The PDK used here is IHP SG13G2 with a modified .lib file: the timing, capacitance and power values were changed, while the .lef, .gds and wire RC files are unchanged. All results below are for the modified .lib, and differ from what the original PDK gives.

`config.mk`:
```
export PLATFORM = ihp-sg13g2
export DESIGN_NAME = ram_portb_arbiter
export DESIGN_NICKNAME = d
export VERILOG_FILES = /design/src/rtl/ram_portb_arbiter.sv
export SDC_FILE = /design/constraint.sdc
export NUM_CORES = 1
export LEC_CHECK = 0
export BUFFER_PORTS_ARGS = -buffer_cell sg13g2_buf_2
export CORE_MARGIN = 25
export CORE_UTILIZATION = 40
export CTS_BUF_LIST = sg13g2_buf_4
export CTS_CLUSTER_SIZE = 5
export DETAILED_ROUTE_END_ITERATION = 8
export HOLD_SLACK_MARGIN = 0.08
export LIB_FILES = /design/modified/sg13g2_stdcell_typ_1p20V_25C.lib
export MAX_ROUTING_LAYER = Metal4
export PLACE_DENSITY_LB_ADDON = 0.2
export SYNTH_ARGS = -nofsm -noshare
export SYNTH_HDL_FRONTEND = slang
export SYNTH_SLANG_ARGS = --single-unit
export TNS_END_PERCENT = 10
```
`constraint.sdc`:
```
create_clock -name clk -period 1.5 [get_ports clk]
set_clock_uncertainty 0.05 [all_clocks]
set_input_delay 0.075 -clock clk [delete_from_list [all_inputs] [get_ports clk]]
set_output_delay 0.075 -clock clk [all_outputs]
set_load 0.03 [all_outputs]
```
`src/rtl/ram_portb_arbiter.sv`:
```
// ram_portb_arbiter
//   Shares port B of the dual-port instruction/data RAM between two masters:
//   M0 (core load/store unit) and M1 (debug/program loader). The arbiter is
//   round-robin and serves one access per cycle. Responses are registered.
//   Illegal accesses are still granted, but they never reach the RAM. These
//   are misaligned accesses, out-of-range accesses, and writes with an
//   unsupported byte-enable pattern.
//
// Ports
//   clk, rstn_i                   clock, asynchronous active-low reset
//   mX_req_i / mX_addr_i          request and byte address (held until grant)
//   mX_we_i / mX_be_i / mX_wdata_i write flag, byte enables, LSB-aligned data
//   mX_gnt_o                      combinational grant
//   mX_rvalid_o / mX_err_o        one-cycle response pulse, error qualifier
//   mX_rdata_o                    read data (0 for writes and errors)
//   m1_lock_i                     M1 keeps priority while locked and requesting
//   ram_en_o / ram_addr_o         RAM port-B enable and byte address
//   ram_we_o / ram_din_o          RAM byte-write mask and write data
//   ram_dout_i                    RAM read data, combinational from ram_addr_o

module ram_portb_arbiter #(
  parameter int unsigned SIZE = 1024
) (
  input  logic        clk,
  input  logic        rstn_i,

  input  logic        m0_req_i,
  input  logic [31:0] m0_addr_i,
  input  logic        m0_we_i,
  input  logic [3:0]  m0_be_i,
  input  logic [31:0] m0_wdata_i,
  output logic        m0_gnt_o,
  output logic        m0_rvalid_o,
  output logic [31:0] m0_rdata_o,
  output logic        m0_err_o,

  input  logic        m1_req_i,
  input  logic [31:0] m1_addr_i,
  input  logic        m1_we_i,
  input  logic [3:0]  m1_be_i,
  input  logic [31:0] m1_wdata_i,
  output logic        m1_gnt_o,
  output logic        m1_rvalid_o,
  output logic [31:0] m1_rdata_o,
  output logic        m1_err_o,
  input  logic        m1_lock_i,

  output logic        ram_en_o,
  output logic [31:0] ram_addr_o,
  output logic [3:0]  ram_we_o,
  output logic [31:0] ram_din_o,
  input  logic [31:0] ram_dout_i
);

  // last_gnt: 0 = M0 was granted last, 1 = M1 was granted last
  logic        last_gnt;
  logic        lock_owner;
  logic        gnt0;
  logic        gnt1;
  logic        any_gnt;

  logic [31:0] sel_addr;
  logic        sel_we;
  logic [3:0]  sel_be;
  logic [31:0] sel_wdata;
  logic [31:0] word_idx;
  logic        be_ok;
  logic        legal;
  logic        access;

  logic        m0_rvalid_q, m1_rvalid_q;
  logic        m0_err_q, m1_err_q;
  logic [31:0] m0_rdata_q, m1_rdata_q;

  // A single requester always wins. On a tie, a locked M1 that already owns
  // the port keeps it. Otherwise the master that did not win last time gets
  // the grant. The lock only takes effect after M1 has won at least once.
  always_comb begin
    gnt0 = 1'b0;
    gnt1 = 1'b0;
    if (m0_req_i && m1_req_i) begin
      if (lock_owner && m1_lock_i) begin
        gnt1 = 1'b1;
      end else if (last_gnt) begin
        gnt0 = 1'b1;
      end else begin
        gnt1 = 1'b1;
      end
    end else begin
      gnt0 = m0_req_i;
      gnt1 = m1_req_i;
    end
  end

  assign any_gnt  = gnt0 | gnt1;
  assign m0_gnt_o = gnt0;
  assign m1_gnt_o = gnt1;

  // Fields of whichever master holds the grant this cycle
  assign sel_addr  = gnt1 ? m1_addr_i  : m0_addr_i;
  assign sel_we    = gnt1 ? m1_we_i    : m0_we_i;
  assign sel_be    = gnt1 ? m1_be_i    : m0_be_i;
  assign sel_wdata = gnt1 ? m1_wdata_i : m0_wdata_i;

  // Legality: the address must be word aligned and inside the RAM. A write
  // may only use a full-word, low-halfword or low-byte mask.
  assign word_idx = {2'b00, sel_addr[31:2]};
  assign be_ok    = !sel_we || (sel_be == 4'b1111) || (sel_be == 4'b0011)
                    || (sel_be == 4'b0001);
  assign legal    = (sel_addr[1:0] == 2'b00) && (word_idx < SIZE) && be_ok;
  assign access   = any_gnt && legal;

  // Only a legal grant touches the RAM. Every other case keeps the port quiet.
  assign ram_en_o   = access;
  assign ram_addr_o = access ? sel_addr  : 32'h0;
  assign ram_din_o  = access ? sel_wdata : 32'h0;
  assign ram_we_o   = (access && sel_we) ? sel_be : 4'b0000;

  // Arbitration history. Reset makes last_gnt = 1 so that M0 wins the first
  // tie. lock_owner follows the most recent cycle, so it drops as soon as M1
  // loses the grant or releases the lock.
  always_ff @(posedge clk or negedge rstn_i) begin
    if (!rstn_i) begin
      last_gnt   <= 1'b1;
      lock_owner <= 1'b0;
    end else begin
      if (any_gnt) begin
        last_gnt <= gnt1;
      end
      lock_owner <= gnt1 & m1_lock_i;
    end
  end

  // Responses are one-cycle pulses to the master granted on the previous
  // edge. Read data is captured at the grant edge. A write to the same word
  // commits on that edge too, so a read granted next cycle sees the new data.
  always_ff @(posedge clk or negedge rstn_i) begin
    if (!rstn_i) begin
      m0_rvalid_q <= 1'b0;
      m1_rvalid_q <= 1'b0;
      m0_err_q    <= 1'b0;
      m1_err_q    <= 1'b0;
      m0_rdata_q  <= 32'h0;
      m1_rdata_q  <= 32'h0;
    end else begin
      m0_rvalid_q <= gnt0;
      m1_rvalid_q <= gnt1;
      m0_err_q    <= gnt0 & ~legal;
      m1_err_q    <= gnt1 & ~legal;
      m0_rdata_q  <= (gnt0 && legal && !sel_we) ? ram_dout_i : 32'h0;
      m1_rdata_q  <= (gnt1 && legal && !sel_we) ? ram_dout_i : 32'h0;
    end
  end

  assign m0_rvalid_o = m0_rvalid_q;
  assign m1_rvalid_o = m1_rvalid_q;
  assign m0_err_o    = m0_err_q;
  assign m1_err_o    = m1_err_q;
  assign m0_rdata_o  = m0_rdata_q;
  assign m1_rdata_o  = m1_rdata_q;

endmodule

```
`ihp-sg13g2_excerpts/config.mk`:
```
# Excerpt of ihp-sg13g2/config.mk
# A value set with ?= is a default, which the design's own settings replace.
export DONT_USE_CELLS += \
sg13g2_lgcp_1 \
sg13g2_sighold \
sg13g2_slgcp_1 \
sg13g2_dfrbp_2
export IO_PLACER_V ?= Metal2
export IO_PLACER_H ?= Metal3
export MIN_ROUTING_LAYER    ?= Metal2
export MAX_ROUTING_LAYER    ?= Metal5
```
`ihp-sg13g2_excerpts/tech.lef`:
```
# Excerpt of ihp-sg13g2/lef/sg13g2_tech.lef
LAYER Metal2
  TYPE ROUTING ;
  DIRECTION VERTICAL ;
  PITCH 0.48 ;
  WIDTH 0.20 ;
END Metal2
LAYER Metal3
  TYPE ROUTING ;
  DIRECTION HORIZONTAL ;
  PITCH 0.42 ;
  WIDTH 0.20 ;
END Metal3
LAYER Metal4
  TYPE ROUTING ;
  DIRECTION VERTICAL ;
  PITCH 0.48 ;
  WIDTH 0.20 ;
END Metal4
LAYER Metal5
  TYPE ROUTING ;
  DIRECTION HORIZONTAL ;
  PITCH 0.42 ;
  WIDTH 0.20 ;
END Metal5
# Excerpt of ihp-sg13g2/lef/sg13g2_stdcell.lef
SITE CoreSite
  CLASS CORE ;
  SIZE 0.48 BY 3.78 ;
END CoreSite
```
`ihp-sg13g2_excerpts/setRC.tcl`:
```
# Excerpt of ihp-sg13g2/setRC.tcl
# Resistance in kohm and capacitance in pF, per um of wire. Final timing uses extracted values instead.
set_layer_rc -layer Metal2 -resistance 2.53519E-03 -capacitance 1.69121E-04
set_layer_rc -layer Metal3 -resistance 1.54329E-03 -capacitance 1.82832E-04
set_layer_rc -layer Metal4 -resistance 6.31424E-04 -capacitance 1.66454E-04
set_layer_rc -layer Metal5 -resistance 6.84051E-04 -capacitance 8.57431E-05
set_wire_rc -signal -resistance 2.07259E-03 -capacitance 1.73072E-04
set_wire_rc -clock -resistance 2.48603E-03 -capacitance 1.44812E-04
```
`ihp-sg13g2_excerpts/modified/cells.lib`:
```
/* modified .lib: these are not the original PDK's values */
/* An excerpt, not the whole library; the values are the modified ones that the flow read. Cells:
   for some kinds of gate, the type with the most instances after synthesis of the first run. It
   also covers part of the worst setup path after synthesis of the first run. Delay tables are given
   for some arcs of that path, cut to the rows and columns near its slews and loads. Where several
   tables fit an arc's edges, the slowest sets its delay; tables that set no delay on this path are
   left out. Further tables are examples, with their first few index points only. Everything else is
   left out. */
/* /design/modified/sg13g2_stdcell_typ_1p20V_25C.lib (modified) */
library (sg13g2_stdcell_typ_1p20V_25C) {
  delay_model : table_lookup;
  capacitive_load_unit (1,pf);
  leakage_power_unit : "1pW";
  time_unit : "1ns";
  voltage_unit : "1V";
  input_threshold_pct_fall : 50;
  input_threshold_pct_rise : 50;
  nom_voltage : 1.2;
  output_threshold_pct_fall : 50;
  output_threshold_pct_rise : 50;
  slew_lower_threshold_pct_fall : 20;
  slew_lower_threshold_pct_rise : 20;
  slew_upper_threshold_pct_fall : 80;
  slew_upper_threshold_pct_rise : 80;
  power_lut_template (POWER_7x7ds1) {
    variable_1 : input_transition_time;
    variable_2 : total_output_net_capacitance;
  }
  lu_table_template (TIMING_DELAY_7x7ds1) {
    variable_1 : input_net_transition;
    variable_2 : total_output_net_capacitance;
  }
  power_lut_template (passive_POWER_7x1ds1) {
    variable_1 : input_transition_time;
  }
  cell (sg13g2_a21o_1) {
    area : 12.7008;
    pin (X) {
      direction : "output";
      function : "((A1*A2)+B1)";
      timing () {
        related_pin : "B1";
        timing_sense : positive_unate;
        timing_type : combinational;
        when : "(A1 * !A2)";
        cell_fall (TIMING_DELAY_7x7ds1) {
          index_1 ("0.0186, 0.0966, 0.174");
          index_2 ("0.001, 0.0234");
          values ( \
            "0.152337, 0.261533", \
            "0.20711, 0.316934", \
            "0.247007, 0.359399" \
          );
        }
      }
    }
    pin (A1) {
      direction : "input";
      capacitance : 0.00233712;
    }
    pin (A2) {
      direction : "input";
      capacitance : 0.00241431;
    }
    pin (B1) {
      direction : "input";
      capacitance : 0.0022632;
    }
  }
  cell (sg13g2_a21oi_1) {
    area : 9.072;
    pin (Y) {
      direction : "output";
      function : "!((A1*A2)+B1)";
      timing () {
        related_pin : "A2";
        timing_sense : negative_unate;
        timing_type : combinational;
        cell_rise (TIMING_DELAY_7x7ds1) {
          index_1 ("0.0186, 0.0966");
          index_2 ("0.039, 0.0648");
          values ( \
            "0.467789, 0.720295", \
            "0.524111, 0.776531" \
          );
        }
      }
    }
    pin (A1) {
      direction : "input";
      capacitance : 0.00259197;
    }
    pin (A2) {
      direction : "input";
      capacitance : 0.00262256;
    }
    pin (B1) {
      direction : "input";
      capacitance : 0.00247533;
    }
  }
  cell (sg13g2_a221oi_1) {
    area : 14.5152;
    cell_leakage_power : 91.5565;
    pin (Y) {
      direction : "output";
      function : "!((A1*A2)+(B1*B2)+C1)";
    }
    pin (A1) {
      direction : "input";
      capacitance : 0.00255123;
    }
    pin (A2) {
      direction : "input";
      capacitance : 0.00258212;
    }
    pin (B1) {
      direction : "input";
      capacitance : 0.0025151;
    }
    pin (B2) {
      direction : "input";
      capacitance : 0.00259771;
    }
    pin (C1) {
      direction : "input";
      capacitance : 0.00245607;
    }
  }
  cell (sg13g2_and2_1) {
    area : 9.072;
    cell_leakage_power : 81.1899;
    pin (X) {
      direction : "output";
      function : "(A*B)";
      timing () {
        related_pin : "A";
        timing_sense : positive_unate;
        timing_type : combinational;
        cell_rise (TIMING_DELAY_7x7ds1) {
          index_1 ("0.0186, 0.0966, 0.174");
          index_2 ("0.001, 0.0234, 0.039");
          values ( \
            "0.0901646, 0.183712, 0.243148", \
            "0.133943, 0.228813, 0.288146", \
            "0.162671, 0.258665, 0.318305" \
          );
        }
      }
    }
    pin (A) {
      direction : "input";
      capacitance : 0.00190692;
    }
    pin (B) {
      direction : "input";
      capacitance : 0.00190209;
    }
  }
  cell (sg13g2_buf_1) {
    area : 7.2576;
    cell_leakage_power : 94.8726;
    pin (X) {
      direction : "output";
      function : "A";
      timing () {
        related_pin : "A";
        timing_sense : positive_unate;
        timing_type : combinational;
        cell_rise (TIMING_DELAY_7x7ds1) {
          index_1 ("0.3294, 0.6408, 1.263, 2.5074");
          index_2 ("0.0234, 0.039, 0.0648");
          values ( \
            "0.23311, 0.283114, 0.365467", \
            "0.286359, 0.335935, 0.418183", \
            "0.362448, 0.411933, 0.493525", \
            "0.467667, 0.521502, 0.604124" \
          );
        }
      }
    }
    pin (A) {
      direction : "input";
      capacitance : 0.00176544;
    }
  }
  cell (sg13g2_dfrbpq_1) {
    area : 48.9888;
    cell_leakage_power : 280.784;
    pin (Q) {
      direction : "output";
      function : "IQ";
      timing () {
        related_pin : "CLK";
        timing_sense : non_unate;
        timing_type : rising_edge;
        cell_fall (TIMING_DELAY_7x7ds1) {
          index_1 ("0.0186, 0.0966");
          index_2 ("0.001, 0.0234, 0.039");
          values ( \
            "0.177428, 0.240486, 0.280291", \
            "0.220678, 0.283881, 0.323843" \
          );
        }
      }
    }
    pin (CLK) {
      direction : "input";
      capacitance : 0.00199417;
      internal_power () {
        rise_power (passive_POWER_7x1ds1) {
          index_1 ("0.0186, 0.0966");
          values ( \
            "0.0170121, 0.0164172" \
          );
        }
      }
    }
    pin (D) {
      direction : "input";
      capacitance : 0.00102213;
    }
    pin (RESET_B) {
      direction : "input";
      capacitance : 0.0036624;
    }
    ff (IQ,IQN) {
      clear : "RESET_B'";
      clocked_on : "CLK";
      next_state : "D";
    }
  }
  cell (sg13g2_inv_1) {
    area : 5.4432;
    cell_leakage_power : 61.7431;
    pin (Y) {
      direction : "output";
      function : "!(A)";
      timing () {
        related_pin : "A";
        timing_sense : negative_unate;
        timing_type : combinational;
        cell_rise (TIMING_DELAY_7x7ds1) {
          index_1 ("0.0186, 0.0966, 0.174");
          index_2 ("0.001, 0.0234, 0.039");
          values ( \
            "0.0205647, 0.0848969, 0.128137", \
            "0.0398334, 0.127379, 0.172342", \
            "0.0494593, 0.16103, 0.211237" \
          );
        }
      }
      internal_power () {
        related_pin : "A";
        rise_power (POWER_7x7ds1) {
          index_1 ("0.0186, 0.0966, 0.174");
          index_2 ("0.001, 0.0234, 0.039");
          values ( \
            "0.00170057, 0.00218683, 0.00218015", \
            "0.00170007, 0.00191615, 0.00200201", \
            "0.00190557, 0.00185377, 0.00190564" \
          );
        }
      }
    }
    pin (A) {
      direction : "input";
      capacitance : 0.00226529;
    }
  }
  cell (sg13g2_mux2_1) {
    area : 18.144;
    cell_leakage_power : 182.291;
    pin (X) {
      direction : "output";
      function : "(!S*A0)+(S*A1)";
      timing () {
        related_pin : "A0";
        timing_sense : positive_unate;
        timing_type : combinational;
        cell_rise (TIMING_DELAY_7x7ds1) {
          index_1 ("0.0186, 0.0966, 0.174");
          index_2 ("0.001, 0.0234, 0.039");
          values ( \
            "0.101091, 0.191455, 0.248255", \
            "0.146533, 0.237323, 0.294246", \
            "0.177456, 0.269389, 0.326495" \
          );
        }
      }
      internal_power () {
        related_pin : "S";
        rise_power (POWER_7x7ds1) {
          index_1 ("0.0186, 0.0966, 0.174");
          index_2 ("0.001, 0.0234");
          values ( \
            "0.0119813, 0.0124837", \
            "0.0118608, 0.0123377", \
            "0.0118196, 0.012203" \
          );
        }
      }
    }
    pin (A0) {
      direction : "input";
      capacitance : 0.00180736;
    }
    pin (A1) {
      direction : "input";
      capacitance : 0.001875;
    }
    pin (S) {
      direction : "input";
      capacitance : 0.0032827;
    }
  }
  cell (sg13g2_nand4_1) {
    area : 10.8864;
    cell_leakage_power : 66.8474;
    pin (Y) {
      direction : "output";
      function : "!(A*B*C*D)";
      timing () {
        related_pin : "C";
        timing_sense : negative_unate;
        timing_type : combinational;
        cell_fall (TIMING_DELAY_7x7ds1) {
          index_1 ("0.3294, 0.6408, 1.263");
          index_2 ("0.001, 0.0234, 0.039");
          values ( \
            "0.171623, 0.41399, 0.560689", \
            "0.212571, 0.505781, 0.665401", \
            "0.266061, 0.649451, 0.838214" \
          );
        }
      }
    }
    pin (A) {
      direction : "input";
      capacitance : 0.00244038;
    }
    pin (B) {
      direction : "input";
      capacitance : 0.00255879;
    }
    pin (C) {
      direction : "input";
      capacitance : 0.00257471;
    }
    pin (D) {
      direction : "input";
      capacitance : 0.00254944;
    }
  }
  cell (sg13g2_nor3_1) {
    area : 9.072;
    cell_leakage_power : 85.5757;
    pin (Y) {
      direction : "output";
      function : "!(A+B+C)";
      timing () {
        related_pin : "A";
        timing_sense : negative_unate;
        timing_type : combinational;
        cell_rise (TIMING_DELAY_7x7ds1) {
          index_1 ("0.0186, 0.0966, 0.174");
          index_2 ("0.001, 0.0234, 0.039");
          values ( \
            "0.0767666, 0.275602, 0.412142", \
            "0.10234, 0.302984, 0.439952", \
            "0.117871, 0.324683, 0.461865" \
          );
        }
      }
    }
    pin (A) {
      direction : "input";
      capacitance : 0.00225823;
    }
    pin (B) {
      direction : "input";
      capacitance : 0.00226669;
    }
    pin (C) {
      direction : "input";
      capacitance : 0.00217407;
    }
  }
  cell (sg13g2_o21ai_1) {
    area : 9.072;
    cell_leakage_power : 130.439;
    pin (Y) {
      direction : "output";
      function : "!((A1+A2)*B1)";
      timing () {
        related_pin : "A1";
        timing_sense : negative_unate;
        timing_type : combinational;
        cell_rise (TIMING_DELAY_7x7ds1) {
          index_1 ("0.0186, 0.0966");
          index_2 ("0.001, 0.0234");
          values ( \
            "0.104941, 0.351094", \
            "0.149697, 0.40197" \
          );
        }
      }
    }
    pin (A1) {
      direction : "input";
      capacitance : 0.00289953;
    }
    pin (A2) {
      direction : "input";
      capacitance : 0.00287292;
    }
    pin (B1) {
      direction : "input";
      capacitance : 0.00276028;
    }
  }
  cell (sg13g2_or3_1) {
    area : 12.7008;
    cell_leakage_power : 96.3192;
    pin (X) {
      direction : "output";
      function : "(A+B+C)";
      timing () {
        related_pin : "A";
        timing_sense : positive_unate;
        timing_type : combinational;
        cell_rise (TIMING_DELAY_7x7ds1) {
          index_1 ("0.0186, 0.0966");
          index_2 ("0.001, 0.0234");
          values ( \
            "0.0839233, 0.171856", \
            "0.137075, 0.22552" \
          );
        }
      }
    }
    pin (A) {
      direction : "input";
      capacitance : 0.00179002;
    }
    pin (B) {
      direction : "input";
      capacitance : 0.00174406;
    }
    pin (C) {
      direction : "input";
      capacitance : 0.00165813;
    }
  }
  cell (sg13g2_tielo) {
    area : 7.2576;
    cell_leakage_power : 37.6012;
    pin (L_LO) {
      direction : "output";
      function : "0";
    }
  }
}
```
The following results are with the modified .lib, not the original.
-- Use of the excerpt's cells after synthesis of the first run
- cells by type (library cell ; count ; area of all instances (µm²)):
    inv_1 ; 125 ; 680.4
    dfrbpq_1 ; 70 ; 3429.2
    a221oi_1 ; 46 ; 667.7
    mux2_1 ; 44 ; 798.3
    buf_1 ; 42 ; 304.8
    and2_1 ; 37 ; 335.7
    nor3_1 ; 32 ; 290.3
    nand4_1 ; 4 ; 43.5
    or3_1 ; 2 ; 25.4
    a21o_1 ; 1 ; 12.7
    a21oi_1 ; 1 ; 9.1
    o21ai_1 ; 1 ; 9.1
    tielo ; 1 ; 7.3
    other types (9) ; 47 ; 462.6
    all cells ; 453 ; 7076.0

-- Worst setup path after synthesis of the first run, arc by arc
OpenSTA, ideal clock, no wires.
- kind: register -> output
- launch clock arrival: 0.0000 ns
- arc by arc (library cell ; arc ; transitions ; input slew (ns) ; fanout ; output load (pF) ; arc delay (ns)):
    dfrbpq_1 ; CLK->Q ; rise->fall ; 0.0000 ; 2 ; 0.0044 ; 0.1768
    a21o_1 ; B1->X ; fall->fall ; 0.0280 ; 3 ; 0.0078 ; 0.1923
    a21oi_1 ; A2->Y ; fall->rise ; 0.0701 ; 6 ; 0.0407 ; 0.5217
    nand4_1 ; C->Y ; rise->fall ; 0.6043 ; 3 ; 0.0075 ; 0.2916
    a221oi_1 ; B1->Y ; fall->rise ; 0.2050 ; 2 ; 0.0318 ; 0.7381
    buf_1 ; A->X ; rise->rise ; 0.7754 ; 1 ; 0.0300 ; 0.3238
- data arrival time: 2.2443 ns
- required time: 1.3750 ns
- slack: -0.8693 ns

The following results are with the modified .lib, not the original.
==> results of run 1 <==
[metal layers]
| metal | vias to the layer above | routed length (um) | global-route usage, % |
|---|---|---|---|
| Metal1 | 2366 | - | - |
| Metal4 | 0 | 657 | 0.480 |
| Metal3 | 87 | 11800 | 16.1 |
| Metal2 | 2076 | 13700 | 24.3 |
| Metal5 | - | 0 | - |
[cell usage after synthesis (all sizes together)]
library cell	n	share of area, %
inv	125	9.6
dfrbpq	70	48
buf	58	6.7
a221oi	46	9.4
mux2	44	11
and2	37	4.7
nor3	32	4.1
nor4	13	2.0
nor2	5	0.51
nand2b	4	0.51
nand4	4	0.62
a22oi	3	0.46
nand2	3	0.31
nand3	2	0.26
or3	2	0.36
a21o	1	0.18
a21oi	1	0.13
nor2b	1	0.13
o21ai	1	0.13
tielo	1	0.10
[sequential cells by signal, indices dropped and copies added, names as in the netlist]
signal,count
m0_rvalid_o,1
m0_rdata_o,32
m1_rvalid_o,1
m1_err_o,1
last_gnt,1
m0_err_o,1
lock_owner,1
m1_rdata_o,32
[critical path: stages, from the launching register on]
cell and delay, ps:
dfrbpq_1 210, a21o_1 190, o21ai_1 190, inv_1 70, or3_1 230, buf_8 130
buf_2 100, a221oi_1 330, buf_2 240
[area by class of cell]
| class | instances | share of cell area (%) |
|---|---|---|
| Clock inverter | 10 | 0.458 |
| Inverter | 125 | 5.73 |
| Tie cell | 22 | 1.34 |
| Clock buffer | 17 | 2.08 |
| Multi-Input combinational cell | 199 | 21.4 |
| Timing Repair Buffer | 446 | 40.2 |
| Sequential cell | 70 | 28.9 |
[path summary, 6_finish.rpt]
check | endpoint | slack (ps) | cells past startpoint
min in group asynchronous | m1_rdata_o[19] | 380 | 2
worst min-delay path | m0_err_o | 100 | 5
max in group asynchronous | m1_rdata_o[21] | 470 | 4
worst min register to register | m0_rvalid_o | 650 | 4
worst max-delay path | ram_din_o[3] | -620 | 8
worst max register to register | m0_rdata_o[4] | -70 | 8
[where the power goes]
group / switching (mW) / internal (mW)
registers: 0.00249 / 3.90
clock network: 0.354 / 0.461
logic: 0.245 / 0.377
[metrics by stage]
stage | cells | total power [mW] | instance area [um^2]
detailed placement | 809 | 4.48 | 10200
global route | 889 | 5.47 | 11900
CTS | 884 | 5.33 | 11400
finish | 889 | 5.34 | 11900
floorplan | 474 | 4.22 | 7250
global placement | 809 | 4.47 | 10200
[cell usage in the layout (no fill, tap or decap), drive strengths merged, types with 2 or more instances in the layout]
master	instances
nand4	4
dfrbpq	70
and2	37
tielo	22
buf	423
nand2	3
nand3	2
mux2	44
inv	135
nor3	32
a221oi	46
or3	2
nor2	5
a22oi	3
dlygate4sd3	40
nand2b	4
nor4	13
[logic make-up after synthesis]
logic type	share of synthesized area [%]
buffers and inverters	16.3
DFF	48.5
and+or+nand+nor	13.5
other	0.103
AOI/OAI and AO/OA	10.3
muxes	11.3
[timing repair]
item,CTS,global route
setup endpoints to repair,105,107
setup buffers,9,6
hold buffers,40,0
endpoints found under the hold margin,72,0
pin swaps,17,25
resized for setup,30,48
==> metrics, run 1 <==
status finished with violations; failing checks fanout limit, setup timing; layout cell share with drive strength beyond 1 42.3%; Peak Freq 472 MHz; P_leak approximately 300 nW; Clock transition at path regs about 50 ps; Final GP Congestion about 0.8; first-pass GRT wire length around 37000 um; sum of negative setup slack -26730 ps; Via Count ~4500; maximum vdd drop between 4 and 5 mV; pwr/cell area around 450 mW/mm^2; fin. max-slew vios 0; Worst Setup SP last_gnt; crit path kind reg -> out; FF-to-FF Start last_gnt; Hold Vio Cnt, Final 0; Worst Min Path Start m0_we_i; area added between synthesis and finish 67.9%; Avg WL per Cell 29.4 um; relative slew slack 87.3%; Seq. cell area 0.00343 mm^2; Worst Path Arrival between 1500 and 2000 ps; fin nets approximately 1100; Total Die Area 0.0335 mm^2; Gate Count Post-Synth roughly 450; total grt overflow 0; DRC violations left 0; final antenna-violating net count 0; vias in the first global route between 4000 and 5000; die width ~180 um; number of iterations in the first detailed-routing pass 4; 1st-iter DRT viols 302; Filler cells 800; MaxCap Viol Count 0; setup ws final -619 ps; sequential fraction of the synthesis area a little under 50%; via density per instance 5.09; Initial Util 41.6%; syn_area_per_cell ~16 um^2; n_taps 0; fin util between 60% and 70%; crit start category flip-flop; worst-path fanout max 3; initial antenna violation count 0; worst slack at placement -365 ps; CP endpoint kind output pin; number of port buffers between 200 and 300; RSZ-0062 raised after global routing true; Yosys Warn Count 1; Netlist cell types 22; Multi-input gate area 0.00254 mm^2; Synth Cell Area ~0.007 mm^2; std cell rows 34; hold crit path type in -> reg; TritonCTS Sinks 70; Tot GR Track Use 13.8%; Worst-Margin Slew 319 ps; Yosys reg bits 70; Worst-Skew Late Latency roughly 300 ps; I/O pin count around 310; pins over their fanout limit 1; Hold WS between 90 and 100 ps; Core ar. 0.0170 mm^2; final setup violation count 76; CTS root buf buf_4; n_diodes 0; Clock Tree Buf Depth 2; CTS tree built; chip height approximately 180 um; largest net degree at the start of global routing 17; minimum clock period ~2100 ps; data required time of the worst path around 1400 ps; period utilisation layout 141%; CTS H-tree depth 4; drt total wl around 26000 um; post-DP HPWL 21800 um; TritonCTS Buffers 17
(Power assumes the default switching activity.)
==> inputs of run 2 (changes only) <==
--- a/config.mk
+++ b/config.mk
@@ -7,7 +7,7 @@
 export LEC_CHECK = 0
 export BUFFER_PORTS_ARGS = -buffer_cell sg13g2_buf_2
 export CORE_MARGIN = 25
-export CORE_UTILIZATION = 40
+export CORE_UTILIZATION = 44
 export CTS_BUF_LIST = sg13g2_buf_4
 export CTS_CLUSTER_SIZE = 5
 export DETAILED_ROUTE_END_ITERATION = 8
==> constraint.sdc (replaced) <==
create_clock -name clk -period 2.2 [get_ports clk]
set_clock_uncertainty 0.05 [all_clocks]
set_input_delay 0.11 -clock clk [delete_from_list [all_inputs] [get_ports clk]]
set_output_delay 0.11 -clock clk [all_outputs]
set_load 0.03 [all_outputs]
The following results are with the modified .lib, not the original.
==> metrics, run 2 (synthesized netlist as in run 1, its figures left out) <==
cell-internal power 3.22 mW (-32%); n_taps 0 (unchanged); Tot GR Track Use 14.7% (+0.92 points); CTS root buf buf_4; fin. max-slew vios 0 (unchanged); drt total wl 25600 um (-2.1%); n_diodes 0 (unchanged); std cell rows 33 (-2.9%); fin util 70.6% (+0.80 points); vias in the first global route 4573 (-3.1%); crit start category flip-flop; area added between synthesis and finish 57.1%; die width 177 um (-3.4%); Metal3 WL 11800 um (-0.58%); largest net degree at the start of global routing 17 (unchanged); pins over their fanout limit 1 (unchanged); minimum clock period ~2200 ps; data required time of the worst path 2040 ps (+670 ps); Final Instance Count excl. Fillers 855 (-3.8%); Worst-Margin Slew 492 ps (+172 ps); highest routed layer Metal4; I/O pin count 314 (unchanged); CTS H-tree depth 4 (unchanged); Total Die Area 0.0313 mm^2 (-6.7%); most used cell, CP buf_2; commonest cells after routing, fill and taps aside buf_2 (312), inv_1 (134), dfrbpq_1 (70), buf_1 (51), a221oi_1 (46); failing checks fanout limit; 1st-iter DRT viols 263 (-13%); Metal2 WL 13100 um (-4.0%); Worst Path Arrival 2020 ps (+30 ps); Clock transition at path regs 50 ps (about the same); Clk network pwr share 15.6% (+0.3 points); MaxCap Viol Count 0 (unchanged); FF-to-FF path depth 7 (-1); first-pass GRT wire length 36000 um (-1.7%); Seq. cell area 0.00343 mm^2 (unchanged); CP max stage cell a221oi_1; Filler cells 746 (-6.8%); Hold Vio Cnt, Final 0 (unchanged); CP max stage delay 290 ps (-40 ps); CP cell instances a21o_1 -> o21ai_1 -> inv_2 -> or3_1 -> buf_8 -> buf_2 -> a221oi_1 -> buf_2; P_leak 262 nW (-13%); layout cell share with drive strength beyond 1 39.9% (-2.4 points); TritonCTS Buffers 17 (unchanged); Worst R2R Setup Slack 410 ps (+480 ps); crit path kind reg -> out; Gate power share 11.4% (-0.3 points); initial antenna violation count 0 (unchanged); chip height 177 um (-3.4%); number of iterations in the first detailed-routing pass 4 (unchanged); hold crit path type in -> reg; final antenna-violating net count 0 (unchanged); sequential share of power 73.0% (about the same); Via Count 4413 (-2.6%); pwr/cell area 328 mW/mm^2 (-27%); CP endpoint kind output pin; Multi-input gate area 0.00250 mm^2 (-1.5%); DRC violations left 0 (unchanged); post-DP HPWL 21400 um (-1.9%); worst-path fanout max 7 (+4); switching pwr 421 uW (-30%); Peak Freq 458 MHz; Clock Tree Buf Depth 2 (unchanged); TritonCTS Sinks 70 (unchanged); commonest non-fill, non-tap cell in the layout buf_2; Final GP Congestion 0.810 (+1.3%); relative slew slack 80.4% (-6.9 points); maximum vdd drop 9.79 mV (+120%); fin nets 1022 (-3.2%); period utilisation layout slightly below 100%; total grt overflow 0 (unchanged); Avg WL per Cell 29.9 um (+1.7%); Inst Count DP 777 (-4.0%); Sw Ratio 11.6% (+0.29 points); number of port buffers 291 (unchanged); status finished with violations; Metal4 routed WL 713 um (+8.5%); via density per instance 5.16 (+1.3%); RSZ-0062 raised after global routing true; Initial Util 44.9% (+3.4 points); Core ar. 0.0157 mm^2 (-7.5%); hold depth 5 (unchanged); final setup violation count 0 (-100%); CTS tree built; Worst-Skew Late Latency 300 ps (about the same)
==> run 2: cell types whose count changed in the layout (fill, tap and decap cells not counted), moves of 3 or more <==
cell / change
buf_2: -7
nor3_1: +4
buf_8: -19
nor3_2: -4
buf_16: -4
buf_1: -3
==> run 2: worst paths after layout <==
path	from	endpoint
max	last_gnt	ram_din_o[7]
min	m1_addr_i[17]	m1_err_o
max reg2reg	lock_owner	m1_rdata_o[4]
min reg2reg	last_gnt	m0_rvalid_o
max in group asynchronous	rstn_i	m0_rdata_o[10]
min in group asynchronous	rstn_i	m1_rdata_o[20]
==> run 2: area by class of cell <==
class,count,share of cell area (%)
Sequential cell,70,30.9
Clock inverter,10,0.490
Timing Repair Buffer,412,36.4
Clock buffer,17,2.22
Multi-Input combinational cell,199,22.5
Tie cell,22,1.44
Inverter,125,6.14
==> run 2: power by group through the flow <==
stage	clock network [mW]	registers, mW	logic, mW
final	0.568	2.66	0.417
after global routing	0.631	2.65	0.448
after CTS	0.573	2.66	0.400
after detailed placement	0	2.69	0.348
after global placement	0	2.69	0.338
after floorplan	0	2.70	0.180
==> run 2: routing by layer <==
| metal | up-vias | global-route usage, % |
|---|---|---|
| Metal1 | 2297 | - |
| Metal3 | 125 | 17.3 |
| Metal2 | 1991 | 26.1 |
| Metal5 | - | - |
| Metal4 | 0 | 0.215 |
==> run 2: what timing repair did <==
action,4_1_cts,5_1_grt
hold endpoints to repair,70,0
hold buffers,40,0
pin swaps,8,12
setup buffers,6,5
setup endpoints to repair,44,46
resized for setup,9,22
==> run 2: worst max-delay path: cells and delay by family, from the launching register on <==
kind                   cells  cell delay, ps
AO/OA/AOI/OAI              3             690
buffers and inverters      4             580
AND/OR/NAND/NOR            1             250
flip-flops                 1             210
==> run 2: metrics by stage <==
| step | setup WS (ps) | instance area [um^2] | hold slack (ps) | setup TNS (ps) | power, mW |
|---|---|---|---|---|---|
| floorplan | -33.5 | 7250 | 149 | -33.5 | 2.88 |
| global placement | 290 | 9930 | 227 | 0 | 3.03 |
| detailed placement | 150 | 9930 | 227 | 0 | 3.04 |
| CTS | 0.702 | 11000 | 103 | 0 | 3.63 |
| global route | -97.9 | 11100 | 106 | -1830 | 3.73 |
| finish | 17.9 | 11100 | 107 | 0 | 3.64 |
